File: config.mk
export PLATFORM = asap7
export DESIGN_NAME = sync_fifo_ctrl
export DESIGN_NICKNAME = d
export VERILOG_FILES = /design/src/rtl/fifo_pkg.sv /design/src/rtl/fifo_ram_2p.sv /design/src/rtl/sync_fifo_ctrl.sv
export SDC_FILE = /design/constraint.sdc
export NUM_CORES = 1
export LEC_CHECK = 0
export CORE_MARGIN = 1
export CORE_UTILIZATION = 55
export CORNER = TC
export CTS_CLUSTER_SIZE = 28
export DETAILED_ROUTE_END_ITERATION = 12
export DONT_BUFFER_PORTS = 1
export PLACE_DENSITY_LB_ADDON = 0.15
export SYNTH_ARGS = -nofsm -noshare
export SYNTH_HDL_FRONTEND = slang
export SYNTH_HIERARCHICAL = 1
export SYNTH_MINIMUM_KEEP_SIZE = 0
export SYNTH_SLANG_ARGS = --single-unit
export TNS_END_PERCENT = 50
File: constraint.sdc
# times in ps, capacitances in fF
create_clock -name clk -period 550 [get_ports clk]
set_input_delay 137.5 -clock clk [delete_from_list [all_inputs] [get_ports clk]]
set_output_delay 137.5 -clock clk [all_outputs]
set_load 5 [all_outputs]
File: src/rtl/fifo_pkg.sv
// fifo_pkg: shared defaults, depth helper and pointer type for the sync FIFO slice
package fifo_pkg;
  localparam int ADDR_SIZE_DEF = 4;
  localparam int DATA_SIZE_DEF = 8;
  typedef logic [ADDR_SIZE_DEF:0] ptr_t;
  function automatic int depth_f(input int aw);
    return 1 << aw;
  endfunction
endpackage

File: src/rtl/fifo_ram_2p.sv
// fifo_ram_2p: two-port FIFO storage; read port is combinational under SYNC_FIFO_FWFT_EN, registered otherwise
module fifo_ram_2p #(
  parameter int AW = 4,
  parameter int DW = 8
) (
  input  logic          clk,
  input  logic          rst_n,
  input  logic          we,
  input  logic [AW-1:0] waddr,
  input  logic [DW-1:0] wdata,
  input  logic          re,
  input  logic [AW-1:0] raddr,
  output logic [DW-1:0] rdata
);
  logic [DW-1:0] mem_q [1<<AW];
  always_ff @(posedge clk) begin
    if (we) mem_q[waddr] <= wdata;
  end
`ifdef SYNC_FIFO_FWFT_EN
  logic unused_rd;
  assign unused_rd = rst_n ^ re;
  assign rdata = mem_q[raddr];
`else
  logic [DW-1:0] rdata_q, rdata_d;
  always_comb rdata_d = re ? mem_q[raddr] : rdata_q;
  always_ff @(posedge clk or negedge rst_n) begin
    if (!rst_n) rdata_q <= '0;
    else rdata_q <= rdata_d;
  end
  assign rdata = rdata_q;
`endif
endmodule

File: src/rtl/sync_fifo_ctrl.sv
// sync_fifo_ctrl: single-clock FIFO with count, thresholds and sticky errors; SYNC_FIFO_FWFT_EN selects fall-through reads
module sync_fifo_ctrl
  import fifo_pkg::*;
#(
  parameter int ADDR_SIZE = ADDR_SIZE_DEF,
  parameter int DATA_SIZE = DATA_SIZE_DEF,
  parameter int AF_MARGIN = 2,
  parameter int AE_MARGIN = 2
) (
  input  logic                 clk,
  input  logic                 rst_n,
  input  logic                 w_en,
  input  logic [DATA_SIZE-1:0] w_data,
  input  logic                 r_en,
  output logic [DATA_SIZE-1:0] r_data,
  output logic                 full,
  output logic                 empty,
  output logic                 almost_full,
  output logic                 almost_empty,
  output logic [ADDR_SIZE:0]   count,
  output logic                 overflow,
  output logic                 underflow,
  input  logic                 err_clr
);
  localparam int DEPTH = depth_f(ADDR_SIZE);
  localparam int PW = ADDR_SIZE + 1;
  localparam logic [ADDR_SIZE:0] AF_LVL = PW'(DEPTH - AF_MARGIN);
  localparam logic [ADDR_SIZE:0] AE_LVL = PW'(AE_MARGIN);
  localparam logic [ADDR_SIZE:0] ONE = {{ADDR_SIZE{1'b0}}, 1'b1};
  localparam logic [ADDR_SIZE:0] MSB = {1'b1, {ADDR_SIZE{1'b0}}};

  if (AF_MARGIN >= DEPTH || AE_MARGIN >= DEPTH) begin : g_bad_margin
    $error("sync_fifo_ctrl: AF_MARGIN and AE_MARGIN must be below DEPTH");
  end

  logic [ADDR_SIZE:0] wptr_q, wptr_d, rptr_q, rptr_d, count_q, count_d;
  logic full_q, full_d, empty_q, empty_d, af_q, af_d, ae_q, ae_d;
  logic ovf_q, ovf_d, unf_q, unf_d, w_acc, r_acc;

  always_comb begin
    w_acc   = w_en && !full_q;
    r_acc   = r_en && !empty_q;
    wptr_d  = w_acc ? wptr_q + ONE : wptr_q;
    rptr_d  = r_acc ? rptr_q + ONE : rptr_q;
    count_d = wptr_d - rptr_d;
    full_d  = (wptr_d ^ rptr_d) == MSB;
    empty_d = wptr_d == rptr_d;
    af_d    = count_d >= AF_LVL;
    ae_d    = count_d <= AE_LVL;
    ovf_d   = (w_en && full_q) || (ovf_q && !err_clr);
    unf_d   = (r_en && empty_q) || (unf_q && !err_clr);
  end

  always_ff @(posedge clk or negedge rst_n) begin
    if (!rst_n) begin
      wptr_q  <= '0;
      rptr_q  <= '0;
      count_q <= '0;
      full_q  <= 1'b0;
      empty_q <= 1'b1;
      af_q    <= 1'b0;
      ae_q    <= 1'b1;
      ovf_q   <= 1'b0;
      unf_q   <= 1'b0;
    end else begin
      wptr_q  <= wptr_d;
      rptr_q  <= rptr_d;
      count_q <= count_d;
      full_q  <= full_d;
      empty_q <= empty_d;
      af_q    <= af_d;
      ae_q    <= ae_d;
      ovf_q   <= ovf_d;
      unf_q   <= unf_d;
    end
  end

  fifo_ram_2p #(.AW(ADDR_SIZE), .DW(DATA_SIZE)) u_ram (
    .clk   (clk),
    .rst_n (rst_n),
    .we    (w_acc),
    .waddr (wptr_q[ADDR_SIZE-1:0]),
    .wdata (w_data),
    .re    (r_acc),
    .raddr (rptr_q[ADDR_SIZE-1:0]),
    .rdata (r_data)
  );

  assign full         = full_q;
  assign empty        = empty_q;
  assign almost_full  = af_q;
  assign almost_empty = ae_q;
  assign count        = count_q;
  assign overflow     = ovf_q;
  assign underflow    = unf_q;
endmodule

# After elaboration in Yosys (flattened, before gate mapping)
# Memory sizes are Yosys's and may differ from the RTL's. A register that Yosys moved wholly into a read port is not among the register bits.
# Index checks and enable logic that the tools add are counted.
[word_totals]
register_bits = 21
mem_bits_rw = 128
out_inout_bits = 19
wordCells = 34
memories = 1
[mem_list]
columns = ["name", "depth", "width", "read_ports", "rd_ports_with_merged_regs", "wr", "line_no", "rtl"]
rows = [
  ["u_ram.mem_q", 16, 8, 1, 1, 1, "fifo_ram_2p.sv:15", "logic [DW-1:0] mem_q [1<<AW];"],
]
[op_classes]
add_sub_neg = 3
magnitude_cmp = 2
eq_ne = 2
n_mux = 4
n_bitwise = 1
n_reduce_logical = 12
[op_table]
columns = ["cell", "count"]
rows = [
  ["adder 5 x 1 -> 5 bit, second input constant", 2],
  ["2-to-1 mux 5 bit", 2],
  ["logical AND 1 bit", 6],
  ["== test 5 bit", 1],
  ["== test 5 bit, second input constant", 1],
  [">= comparator 5 x 4 -> 1 bit, second input constant", 1],
  ["<= comparator 5 x 2 -> 1 bit, second input constant", 1],
  ["subtractor 5 bit", 1],
  ["bitwise XOR 5 bit", 1],
  ["logical NOT 1 bit", 4],
  ["logical OR 1 bit", 2],
  ["2-to-1 mux 1 bit", 2],
]

# Longest topological paths before layout
# Gate-level depths: netlist of the first run.
[logic_depth]
word_depth = 5
ltp_mapped = 13
depth_no_buf = 12

# Modules after synthesis
# The synthesis of the first run kept the hierarchy.
[modules_own_cells]
columns = ["mod", "instances", "cells_each", "area_each_um2", "seq_area_each_um2"]
rows = [
  ["fifo_ram_2p", 1, 704, 91.096, 40.357],
  ["sync_fifo_ctrl", 1, 113, 17.146, 7.961],
]

# Least setup slack after synthesis of the first run
# OpenSTA, ideal clock, no wires.
[synth_timing]
path_type = "input to register"
startpoint = "input port w_en"
endpoint = "register ae_q, in the netlist almost_empty"
setup_time_ps = 24.4
arrival_time_ps = 418.1
required_time_ps = 525.6
setup_slack_ps = 107.5
path_stages = 12
path_buffers = 1
cell_sequence = "NAND2x2 -> INVx4 -> AO21x1 -> OA21x2 -> BUFx2 -> INVx1 -> FAx1 -> INVx1 -> FAx1 -> AO21x1 -> OR3x1 -> NOR3x1"
[synth_via]
elab_chain_cells = 4
[synth_rtl]
columns = ["element", "line_no", "rtl"]
rows = [
  ["from (decl)", "sync_fifo_ctrl.sv:12", "input logic w_en,"],
  ["logical AND 1 bit", "sync_fifo_ctrl.sv:41", "w_acc = w_en && !full_q;"],
  ["via w_acc", "sync_fifo_ctrl.sv:38", "logic ovf_q, ovf_d, unf_q, unf_d, w_acc, r_acc;"],
  ["2-to-1 mux 5 bit", "sync_fifo_ctrl.sv:43", "wptr_d = w_acc ? wptr_q + ONE : wptr_q;"],
  ["via wptr_d[1]", "sync_fifo_ctrl.sv:36", "logic [ADDR_SIZE:0] wptr_q, wptr_d, rptr_q, rptr_d, count_q, count_d;"],
  ["subtractor 5 bit", "sync_fifo_ctrl.sv:45", "count_d = wptr_d - rptr_d;"],
  ["via count_d[2]", "sync_fifo_ctrl.sv:36", ""],
  ["<= comparator 5 x 2 -> 1 bit", "sync_fifo_ctrl.sv:49", "ae_d = count_d <= AE_LVL;"],
  ["via ae_d", "sync_fifo_ctrl.sv:37", "logic full_q, full_d, empty_q, empty_d, af_q, af_d, ae_q, ae_d;"],
  ["to (signal assigned)", "sync_fifo_ctrl.sv:62", "ae_q <= 1'b1;"],
  ["to (signal assigned)", "sync_fifo_ctrl.sv:72", "ae_q <= ae_d;"],
  ["to (decl)", "sync_fifo_ctrl.sv:37", ""],
]
# The timed path passes the listed nets, and every way through them passes these cells.

# Worst setup path in the final report of the first run
[layout_timing]
startpoint = "register rptr_q[1]"
endpoint = "register ae_q, in the netlist almost_empty"
[layout_via]
elab_chain_cells = 4
[layout_rtl]
columns = ["element", "line_no", "rtl"]
rows = [
  ["from (decl)", "sync_fifo_ctrl.sv:36", ""],
  ["from (signal assigned)", "sync_fifo_ctrl.sv:67", "rptr_q <= rptr_d;"],
  ["adder 5 x 1 -> 5 bit", "sync_fifo_ctrl.sv:44", "rptr_d = r_acc ? rptr_q + ONE : rptr_q;"],
  ["2-to-1 mux 5 bit (*)", "sync_fifo_ctrl.sv:44", ""],
  ["via rptr_d[1]", "sync_fifo_ctrl.sv:36", ""],
  ["subtractor 5 bit (*)", "sync_fifo_ctrl.sv:45", ""],
  ["via count_d[2]", "sync_fifo_ctrl.sv:36", ""],
  ["<= comparator 5 x 2 -> 1 bit (*)", "sync_fifo_ctrl.sv:49", ""],
  ["via ae_d", "sync_fifo_ctrl.sv:37", ""],
]
# Mark *: on every way through the listed nets, which the timed path passes. The rest lies on a longest branch.

==> summary.txt, run 1 <==
Pwr
  • Leakage: around 84 nW
  • Peak VDD IR: roughly 0.0044 V
  • Pwr dens: about 18000 nW/um2

Clock tree
  • Cts bufs inserted: 17
  • H-tree levels: 4
  • Post-CTS Setup Bufs: 0
  • Clock Sinks: 157
  • CTS Hold Bufs: 0
  • CTS tree: built
  • Clk slew on worst S/H paths: around 18 ps
  • Max Root-Sink Buffers: 2
  • Clock Latency Late Sink: 85 ps
  • PostCTS Resize Cnt: 0
  • Root Buffer: BUFx4

Yosys
  • Seq/Total Area, Yosys: roughly 45%
  • Top_reg_cell synth: DFFHQNx1
  • FFs w/ async S/R, synth: a little under a fifth
  • Syn avg cell area: approximately 0.13 um2
  • Gate Count Post-Synth: approximately 820
  • Post-synth top cells: NAND2x1 (134), DFFHQNx1 (128), AO21x1 (95), INVx1 (79), NOR2x1 (74)
  • FF+latch count, synth: around 160
  • Yosys warnings: 33
  • Count leader, synth: NAND2x1
  • Post-synth top area cell: DFFHQNx1
  • Synth unique cells: 40
  • Synth top area share: approximately 34%
  • Top post-synthesis cells by area: DFFHQNx1 (34%), NAND2x1 (11%), DFFASRHQNx1 (10%)
  • Syn Std Cell Area: 108 um2

Floorplan
  • Die width: around 16 um
  • Placeable Area: 193 um2
  • I/O Pins: 32
  • Row count: 51
  • Chip Height: 16.0 um
  • Full die area: ~260 um2
  • Initial Util: a little under three fifths

Setup path
  • CP bufs+invs: 2
  • Reg2Reg Setup Slack: 131 ps
  • R2R depth: 9
  • CP Launch Type: flop
  • Crit. End Element: flop
  • Critical path peak fanout: 35
  • RR Endpoint: almost_empty
  • Cell Chain, Critical Path: INVx3 -> AO21x1 -> OA21x2 -> FAx1 -> INVx1 -> FAx1 -> AO21x1 -> OR3x1 -> NOR3x1
  • CP Data Required Time: just over 600 ps
  • Slowest cell on the critical path: DFFASRHQNx1
  • Family with the most delay on the worst path: adder cells
  • RR Startpoint: rptr_q[1]
  • CP startpoint: rptr_q[1]
  • Critical Path AT: between 400 and 500 ps
  • Setup CP Type: reg2reg
  • Worst path max stage delay: around 77 ps

STA
  • Setup TNS: 0 ps
  • Peak Freq: approximately 2400 MHz
  • RSZ-0062 raised after global routing: false
  • Slew margin rel.: between 40% and 50%
  • Final Hold Violating Endpoints: 0
  • Setup Skew: between 5 and 6 ps
  • Final setup viols: 0
  • Slew @ Worst Pin: between 150 and 200 ps
  • Worst setup margin: 131 ps
  • Period minus WS final: between 400 and 500 ps
  • Fin. max-slew vios: 0
  • Tcrit/Tclk final: approximately three quarters

GRT
  • Global-route wire length before repair: roughly 3300 um
  • GRT Total Usage: 10.0%
  • Grt total ovfl: 0
  • Largest net degree at the start of global routing: 73
  • Vias in the first global route: 6290

Layout
  • N_diodes: 0
  • Share of post-route cells with drive strength above 1: roughly a quarter
  • P&R area growth vs syn: 3.89%
  • Fillers: about 1000
  • Area of the multi-input gates: 50.3 um2
  • Register Area: 48.3 um2
  • Final nets: about 820

Run status
  • Status: completed

Route
  • First DRT Iteration DRCs: between 150 and 200
  • Post-Route WL: between 2000 and 2500 um
  • # DRC: 0
  • Total number of vias: approximately 6900
  • Routed len/inst: 2.26 um
  • Vias/cell: roughly 7.5
  • Antenna-violating nets left: 0
  • Pre-antenna DRT Iters: 4

Run
  • Max Cap Violations: 0

Place
  • Pre-CTS setup slack: approximately 90 ps
  • Port Buffers: 0
  • Post-DP HPWL: around 1400 um
  • Global placer's final weighted congestion: around 0.59

Worst hold path
  • Worst Hold Class: in2async
==> cell families after synthesis <==
group / Yosys count / synth area share (%)
flip-flops: 157 / 44.6
adder cells (fa/ha/maj): 2 / 0.377
other: 2 / 0.0808
buffers and inverters: 145 / 8.77
AND/OR/NAND/NOR: 271 / 22.7
XOR/XNOR: 8 / 1.21
AO/OA/AOI/OAI: 232 / 22.2
==> metrics by stage <==
step	cells	util (%)	total power [mW]	cell area, um2	hold slack (ps)
finish	923	58.4	1.99	112	26.7
detailed placement	891	55.7	1.68	107	60.0
global route	923	58.4	2.05	112	22.2
floorplan	844	-	1.64	109	57.5
global placement	891	55.7	1.67	107	59.1
CTS	923	58.4	1.99	112	23.0
==> state kept, by name, indices dropped and copies added (netlist names), 5 cells and up <==
register	flops
count	5
wptr_q	5
rptr_q	5
u_ram/rdata	8
u_ram/mem_q	128
==> power by group <==
group          internal (mW)  switching (mW)
registers              0.650           0.123
clock network          0.170           0.138
logic                  0.449           0.460
total                   1.27           0.722
==> how the worst max path moves through the flow <==
stage	end	depth (start not counted)
after floorplan	almost_empty	12
after global placement	almost_empty	11
after detailed placement	almost_empty	11
after CTS	almost_empty	9
after global routing	almost_empty	9
final	almost_empty	9
==> layout make-up <==
class,count,area share [%]
clock inverter,10,0.856
multi-input combinational,513,44.8
inverter,89,3.71
sequential,157,43.0
tie,29,1.13
timing repair buffer,1,0.130
tap,102,2.64
clock buffer,22,3.80
==> layout by cell type (no fill, tap or decap), drive strengths merged <==
cell type	instances
BUF	23
AOI21	1
AND5	1
DFFASRHQN	29
NOR3	3
AO31	1
OA211	48
DFFHQN	128
TIEHI	29
AO33	10
OR4	17
OR2	5
NAND2	136
OA31	1
OR3	10
INV	99
XNOR2	8
AO21	95
AO211	2
AND2	11
AO22	2
AND4	5
AND3	9
OA33	1
FA	2
OA21	71
NOR2	74
==> layer usage <==
metal,routed length (um),global-route usage [%],vias to the layer above,share of wire (%)
M2,818,23.2,3833,39
M6,0,0,0,0
M5,36,2.32,2,1.7
M1,-,-,2648,-
M7,0,0,-,0
M3,1040,20.5,370,50
M4,192,2.75,37,9.2
(Power assumes the default switching activity.)
==> inputs of run 2 (changes only) <==
==> constraint.sdc (replaced) <==
# times in ps, capacitances in fF
create_clock -name clk -period 395 [get_ports clk]
set_input_delay 98.75 -clock clk [delete_from_list [all_inputs] [get_ports clk]]
set_output_delay 98.75 -clock clk [all_outputs]
set_load 5 [all_outputs]
==> run 2 against run 1 <==
Against the previous run:
- maximum frequency grew 7.5%
- sequential cell count did not move
- design area grew 2.4%
- die area unchanged
- count of clock-buffer cells in the layout stayed put
- global-route usage is 0.16 points lower
- critical path type unchanged
==> summary.txt, run 2 (same netlist as run 1, synthesis figures left out) <==
Pwr
  • Internal power: 1.82 mW (+44%)
  • Clock Power Share: 15.2% (-0.3 points)
  • Register share of total power: 38.0% (-0.9 points)
  • Combinational share of power: 46.8% (+1.1 points)
  • NetSw: 1.01 mW (+40%)
  • Pwr dens: 24600 nW/um2 (+39%)
  • Leakage: 88.1 nW (+4.8%)
  • Peak VDD IR: 0.00579 V (+32%)
  • Net Sw Frac: 35.7% (-0.52 points)

Setup path
  • Crit. End Element: flop
  • R2R depth: 7 (-2)
  • CP Launch Type: flop
  • RR Startpoint: rptr_q[1]
  • CP Data Required Time: 473 ps (-141 ps)
  • Family with the most delay on the worst path: buffers and inverters
  • Setup CP Type: reg2reg
  • Slowest cell on the critical path: DFFASRHQNx1
  • WP depth: 7 (-2)
  • CP startpoint: rptr_q[1]
  • Cell Chain, Critical Path: INVx3 -> BUFx10 -> BUFx6f -> NAND2x1 -> AO33x2 -> OR4x1 -> OA211x2
  • Worst path max stage delay: 77 ps (about the same)
  • Critical path peak fanout: 78 (+120%)
  • Critical Path AT: 468 ps (-15 ps)
  • CP bufs+invs: 3 (+1)

Floorplan
  • Full die area: 257 um2 (unchanged)
  • Placeable Area: 193 um2 (unchanged)
  • Row count: 51 (unchanged)
  • I/O Pins: 32 (unchanged)
  • Initial Util: 56.2% (unchanged)
  • Die width: 16.0 um (unchanged)
  • Chip Height: 16.0 um (unchanged)

Layout
  • Final nets: 850 (+3.3%)
  • N_diodes: 0 (unchanged)
  • Fin util: 59.8% (+1.4 points)
  • Max reg flops: 128 (unchanged)
  • Biggest register: u_ram/mem_q
  • P&R area growth vs syn: 6.38%
  • Share of post-route cells with drive strength above 1: 27.3% (+2.4 points)
  • Final instance area: 115 um2 (+2.4%)
  • Most common cell after layout, fill and taps aside: NAND2x1
  • Most frequent cells in the layout: NAND2x1 (134), DFFHQNx1 (128), AO21x1 (95)

Place
  • Post-DP HPWL: 1390 um (+0.42%)
  • Post-DP Area: 110 um2 (+2.2%)
  • Global placer's final weighted congestion: 0.563 (-5.1%)
  • Port Buffers: 0 (unchanged)

STA
  • RSZ-0062 raised after global routing: false
  • Setup Skew: 8.27 ps (+2.61 ps)
  • Fin. max-slew vios: 0 (unchanged)
  • Slew margin rel.: 28.8% (-19 points)
  • Slew @ Worst Pin: 228 ps (+62.2 ps)
  • Final Hold Violating Endpoints: 0 (unchanged)
  • Setup TNS: 0 ps (unchanged)
  • Worst hold slack: 15.6 ps (-11.1 ps)
  • Period minus WS final: 390 ps (-29.2 ps)
  • Peak Freq: 2570 MHz (+7.5%)
  • Tcrit/Tclk final: 98.7% (+23 points)
  • Final setup viols: 0 (unchanged)

Clock tree
  • Clock Latency Late Sink: 88 ps (+2 ps)
  • Root Buffer: BUFx4
  • Clock Sinks: 157 (unchanged)
  • H-tree levels: 4 (unchanged)
  • Clk slew on worst S/H paths: 18 ps (about the same)
  • PostCTS Resize Cnt: 0 (unchanged)
  • Cts bufs inserted: 17 (unchanged)
  • Max Root-Sink Buffers: 2 (unchanged)
  • CTS tree: built

GRT
  • Largest net degree at the start of global routing: 79 (+8.2%)
  • GRT Total Usage: 9.88% (-0.16 points)
  • Grt total ovfl: 0 (unchanged)
  • Vias in the first global route: 6143 (-2.3%)
  • Global-route wire length before repair: 3240 um (-1.3%)

Run status
  • Status: completed

Route
  • Antenna-violating nets left: 0 (unchanged)
  • Post-Route WL: 2080 um (-0.43%)
  • Vias/cell: 7.37 (-1.3%)
  • Pre-antenna DRT Iters: 4 (unchanged)
  • Total number of vias: 6991 (+1.5%)
  • Routed len/inst: 2.19 um (-3.2%)
  • First DRT Iteration DRCs: 173 (unchanged)
  • # DRC: 0 (unchanged)

Worst hold path
  • Hold path startpoint: w_data[0]
  • Worst Hold Class: in2reg
  • Hold Path Depth: 1

Run
  • Max Cap Violations: 0 (unchanged)
-- run 2: per-stage QoR --
| stage | power (mW) | std cells | worst slack [ps] |
|---|---|---|---|
| finish | 2.84 | 949 | 5.27 |
| global route | 2.92 | 949 | 10.3 |
| CTS | 2.82 | 948 | 18.1 |
| detailed placement | 2.39 | 916 | -4.51 |
| global placement | 2.38 | 916 | 3.71 |
| floorplan | 2.29 | 844 | 0.574 |
-- run 2: area by class of cell --
type	instances	area, um2
clock inverters	9	1.09
flip-flops and latches	157	48.3
tie cells	29	1.27
multi-input cells	513	50.3
clock buffers	22	4.36
repair buffers	28	2.61
fillers	985	77.4
well taps	102	2.97
inverters	89	4.18
-- run 2: final timing paths --
kind / to / slack [ps]
setup / recovery: u_ram/rdata[5] / 5
hold reg to reg: rptr_q[4] / 59
hold / removal: u_ram/mem_q[3][0] / 16
max in group asynchronous: empty / 285
setup reg to reg: u_ram/rdata[5] / 5
min in group asynchronous: u_ram/rdata[1] / 39
-- run 2: timing repair --
item / in CTS / in global routing
setup buffers: 0 / 1
hold endpoints to repair: 29 / 0
endpoints found under the setup margin: 0 / 1
hold buffers: 1 / 0
-- run 2: metal layers --
layer	share of wire, %	GRT usage (%)	wire (um)
M7	0	0	0
M6	0	0	0
M5	1.7	2.20	36
M4	8.8	2.56	182
M3	49	19.8	1020
M2	40	23.5	841
-- run 2: power groups by stage --
stage / registers (mW) / logic (mW) / clock network [mW]
6_report: 1.08 / 1.33 / 0.432
5_1_grt: 1.09 / 1.38 / 0.449
4_1_cts: 1.08 / 1.31 / 0.434
3_5_place_dp: 1.09 / 1.30 / 0
3_3_place_gp: 1.09 / 1.29 / 0
2_1_floorplan: 1.08 / 1.21 / 0
-- run 2: worst register-to-register path: stages (launching register included) --
cell and delay, ps:
DFFASRHQNx1 77, INVx3 17, BUFx10 31, BUFx6f 120
NAND2x1 22, AO33x2 42, OR4x1 39, OA211x2 37
==> inputs of run 3 (changes only) <==
==> constraint.sdc (replaced) <==
# times in ps, capacitances in fF
create_clock -name clk -period 395 [get_ports clk]
set_input_delay 19.75 -clock clk [delete_from_list [all_inputs] [get_ports clk]]
set_output_delay 19.75 -clock clk [all_outputs]
set_load 5 [all_outputs]
==> run 3 against run 2 <==
Against the previous run:
- the flow now finishes with violations (setup timing)
- maximum frequency fell by 2.8%
- clock skew fell by 2.9 ps
- routed wire length rose by 2.3%
==> summary.txt, run 3 (same netlist as run 1, synthesis figures left out) <==
Run status
  • Status: finished with violations
  • Violated checks: setup timing

Clock tree
  • Root Buffer: BUFx4
  • Cts bufs inserted: 17 (unchanged)
  • Clk slew on worst S/H paths: 17 ps (about the same)
  • H-tree levels: 4 (unchanged)
  • Clock Sinks: 157 (unchanged)
  • Max Root-Sink Buffers: 2 (unchanged)
  • Clock Latency Late Sink: 84 ps (-3 ps)
  • CTS tree: built

STA
  • Setup Skew: 5.36 ps (-2.91 ps)
  • Final Hold Violating Endpoints: 0 (unchanged)
  • Final setup viols: 5 (+5)
  • Peak Freq: 2490 MHz (-2.8%)
  • Slew margin rel.: 9.55% (-19 points)
  • Period minus WS final: 401 ps (+11.3 ps)
  • RSZ-0062 raised after global routing: true
  • Worst setup margin: -6.03 ps (-11.3 ps)
  • Slew @ Worst Pin: 289 ps (+61.6 ps)
  • Tcrit/Tclk final: 102% (+2.9 points)
  • Fin. max-slew vios: 0 (unchanged)

Floorplan
  • Row count: 51 (unchanged)
  • I/O Pins: 32 (unchanged)
  • Die width: 16.0 um (unchanged)
  • Chip Height: 16.0 um (unchanged)
  • Initial Util: 56.2% (unchanged)
  • Full die area: 257 um2 (unchanged)
  • Placeable Area: 193 um2 (unchanged)

Setup path
  • CP Launch Type: flop
  • Critical Path AT: 477 ps (+10 ps)
  • Crit. End Element: flop
  • Critical path peak fanout: 105 (+35%)
  • Worst path max stage delay: 72 ps (-5 ps)
  • Cell Chain, Critical Path: INVx3 -> BUFx10 -> OA211x2 -> AO21x1 -> OR4x1 -> OA211x2
  • CP Data Required Time: 471 ps (-2 ps)
  • Setup CP Type: reg2reg
  • Crit path top cell by count: OA211x2
  • Slowest cell on the critical path: OA211x2

GRT
  • GRT Total Usage: 10.1% (+0.25 points)
  • Grt total ovfl: 0 (unchanged)
  • Vias in the first global route: 6311 (+2.7%)
  • Global-route wire length before repair: 3330 um (+2.9%)
  • Largest net degree at the start of global routing: 106 (+34%)

Route
  • # DRC: 0 (unchanged)
  • Pre-antenna DRT Iters: 4 (unchanged)
  • First DRT Iteration DRCs: 182 (+5.2%)
  • Antenna-violating nets left: 0 (unchanged)
  • Post-Route WL: 2130 um (+2.3%)
  • Total number of vias: 7155 (+2.3%)
  • Vias/cell: 7.28 (-1.2%)
  • Routed len/inst: 2.16 um (-1.2%)

Pwr
  • Leakage: 92.2 nW (+4.7%)
  • Peak VDD IR: 0.00792 V (+37%)
  • Total power: 2.95 mW (+4.1%)
  • Pwr dens: 24800 nW/um2 (+0.61%)

Layout
  • Share of post-route cells with drive strength above 1: 30.1% (+2.8 points)
  • P&R area growth vs syn: 10.0%
  • Final nets: 883 (+3.9%)
  • Fin cells: 983 (+3.6%)
  • Biggest register: u_ram/mem_q
  • Max reg flops: 128 (unchanged)
  • Most common cell after layout, fill and taps aside: NAND2x1
  • Most frequent cells in the layout: NAND2x1 (133), DFFHQNx1 (128), AO21x1 (95)
  • N_diodes: 0 (unchanged)

Place
  • Global placer's final weighted congestion: 0.563 (-0.12%)
  • Port Buffers: 0 (unchanged)
  • Post-DP HPWL: 1400 um (+0.76%)
  • # placed instances: 904 (-1.3%)

Worst hold path
  • Worst Hold Class: in2reg

Run
  • Max Cap Violations: 0 (unchanged)
[run 3: changes by cell type in the layout (fill, tap and decap cells not counted), sizes merged]
cell     previous run  this run
CKINVDC             1         2
INV                97        95
BUF                50        85
[run 3: layout make-up]
class	count	area, um2
flip-flops and latches	157	48.3
repair buffers	61	4.84
tie cells	29	1.27
multi-input cells	513	50.4
well taps	102	2.97
inverters	89	4.17
fillers	1026	73.5
clock buffers	24	5.88
clock inverters	8	1.27
[run 3: critical path: cells and delay by family, from the launching register on]
family / cells / cell delay (ps)
AO/OA/AOI/OAI: 3 / 143
flip-flops: 1 / 72
buffers and inverters: 2 / 49
AND/OR/NAND/NOR: 1 / 42
[run 3: power by group]
group	internal [mW]	switching (mW)
clock	0.331	0.202
sequential	0.905	0.172
combinational	0.680	0.661
total	1.92	1.04
[run 3: path summary, 6_finish.rpt]
check                           from                 end  slack (ps)  cells after the start
max                        rptr_q[1]      u_ram/rdata[1]          -6                      6
min                        w_data[6]  u_ram/mem_q[13][6]           3                      3
max reg2reg                rptr_q[1]      u_ram/rdata[1]          -6                      6
min reg2reg                rptr_q[4]           rptr_q[4]          59                      1
max in group asynchronous      rst_n               empty         319                      4
min in group asynchronous      rst_n           wptr_q[4]           4                      4
[run 3: per-stage QoR]
| stage | hold WS (ps) | TNS, ps | cell area [um2] | worst slack, ps | utilization (%) |
|---|---|---|---|---|---|
| after floorplan | -6.92 | 0 | 109 | 9.62 | - |
| after global placement | -3.89 | 0 | 108 | 19.3 | 56.3 |
| after detailed placement | -3.76 | 0 | 108 | 7.23 | 56.3 |
| after CTS | 0.118 | 0 | 119 | 7.04 | 61.6 |
| after global routing | 0.818 | -10.1 | 119 | -5.89 | 61.9 |
| final | 3.01 | -22.0 | 119 | -6.03 | 61.9 |
[run 3: routing by layer]
metal  GRT usage [%]  routed length (um)  vias up
M1                 -                   -     2771
M2              24.7                 833     3922
M3              20.2                1040      422
M4              2.43                 220       40
M5              1.99                  29        0
M6                 0                   0        0
M7                 0                   0        -
[run 3: timing repair]
action | 4_1_cts | 5_1_grt
setup buffers | 0 | 5
hold buffers | 41 | 1
hold endpoints to repair | 169 | 1
endpoints found under the setup margin | 0 | 10
gates resized for setup | 0 | 1
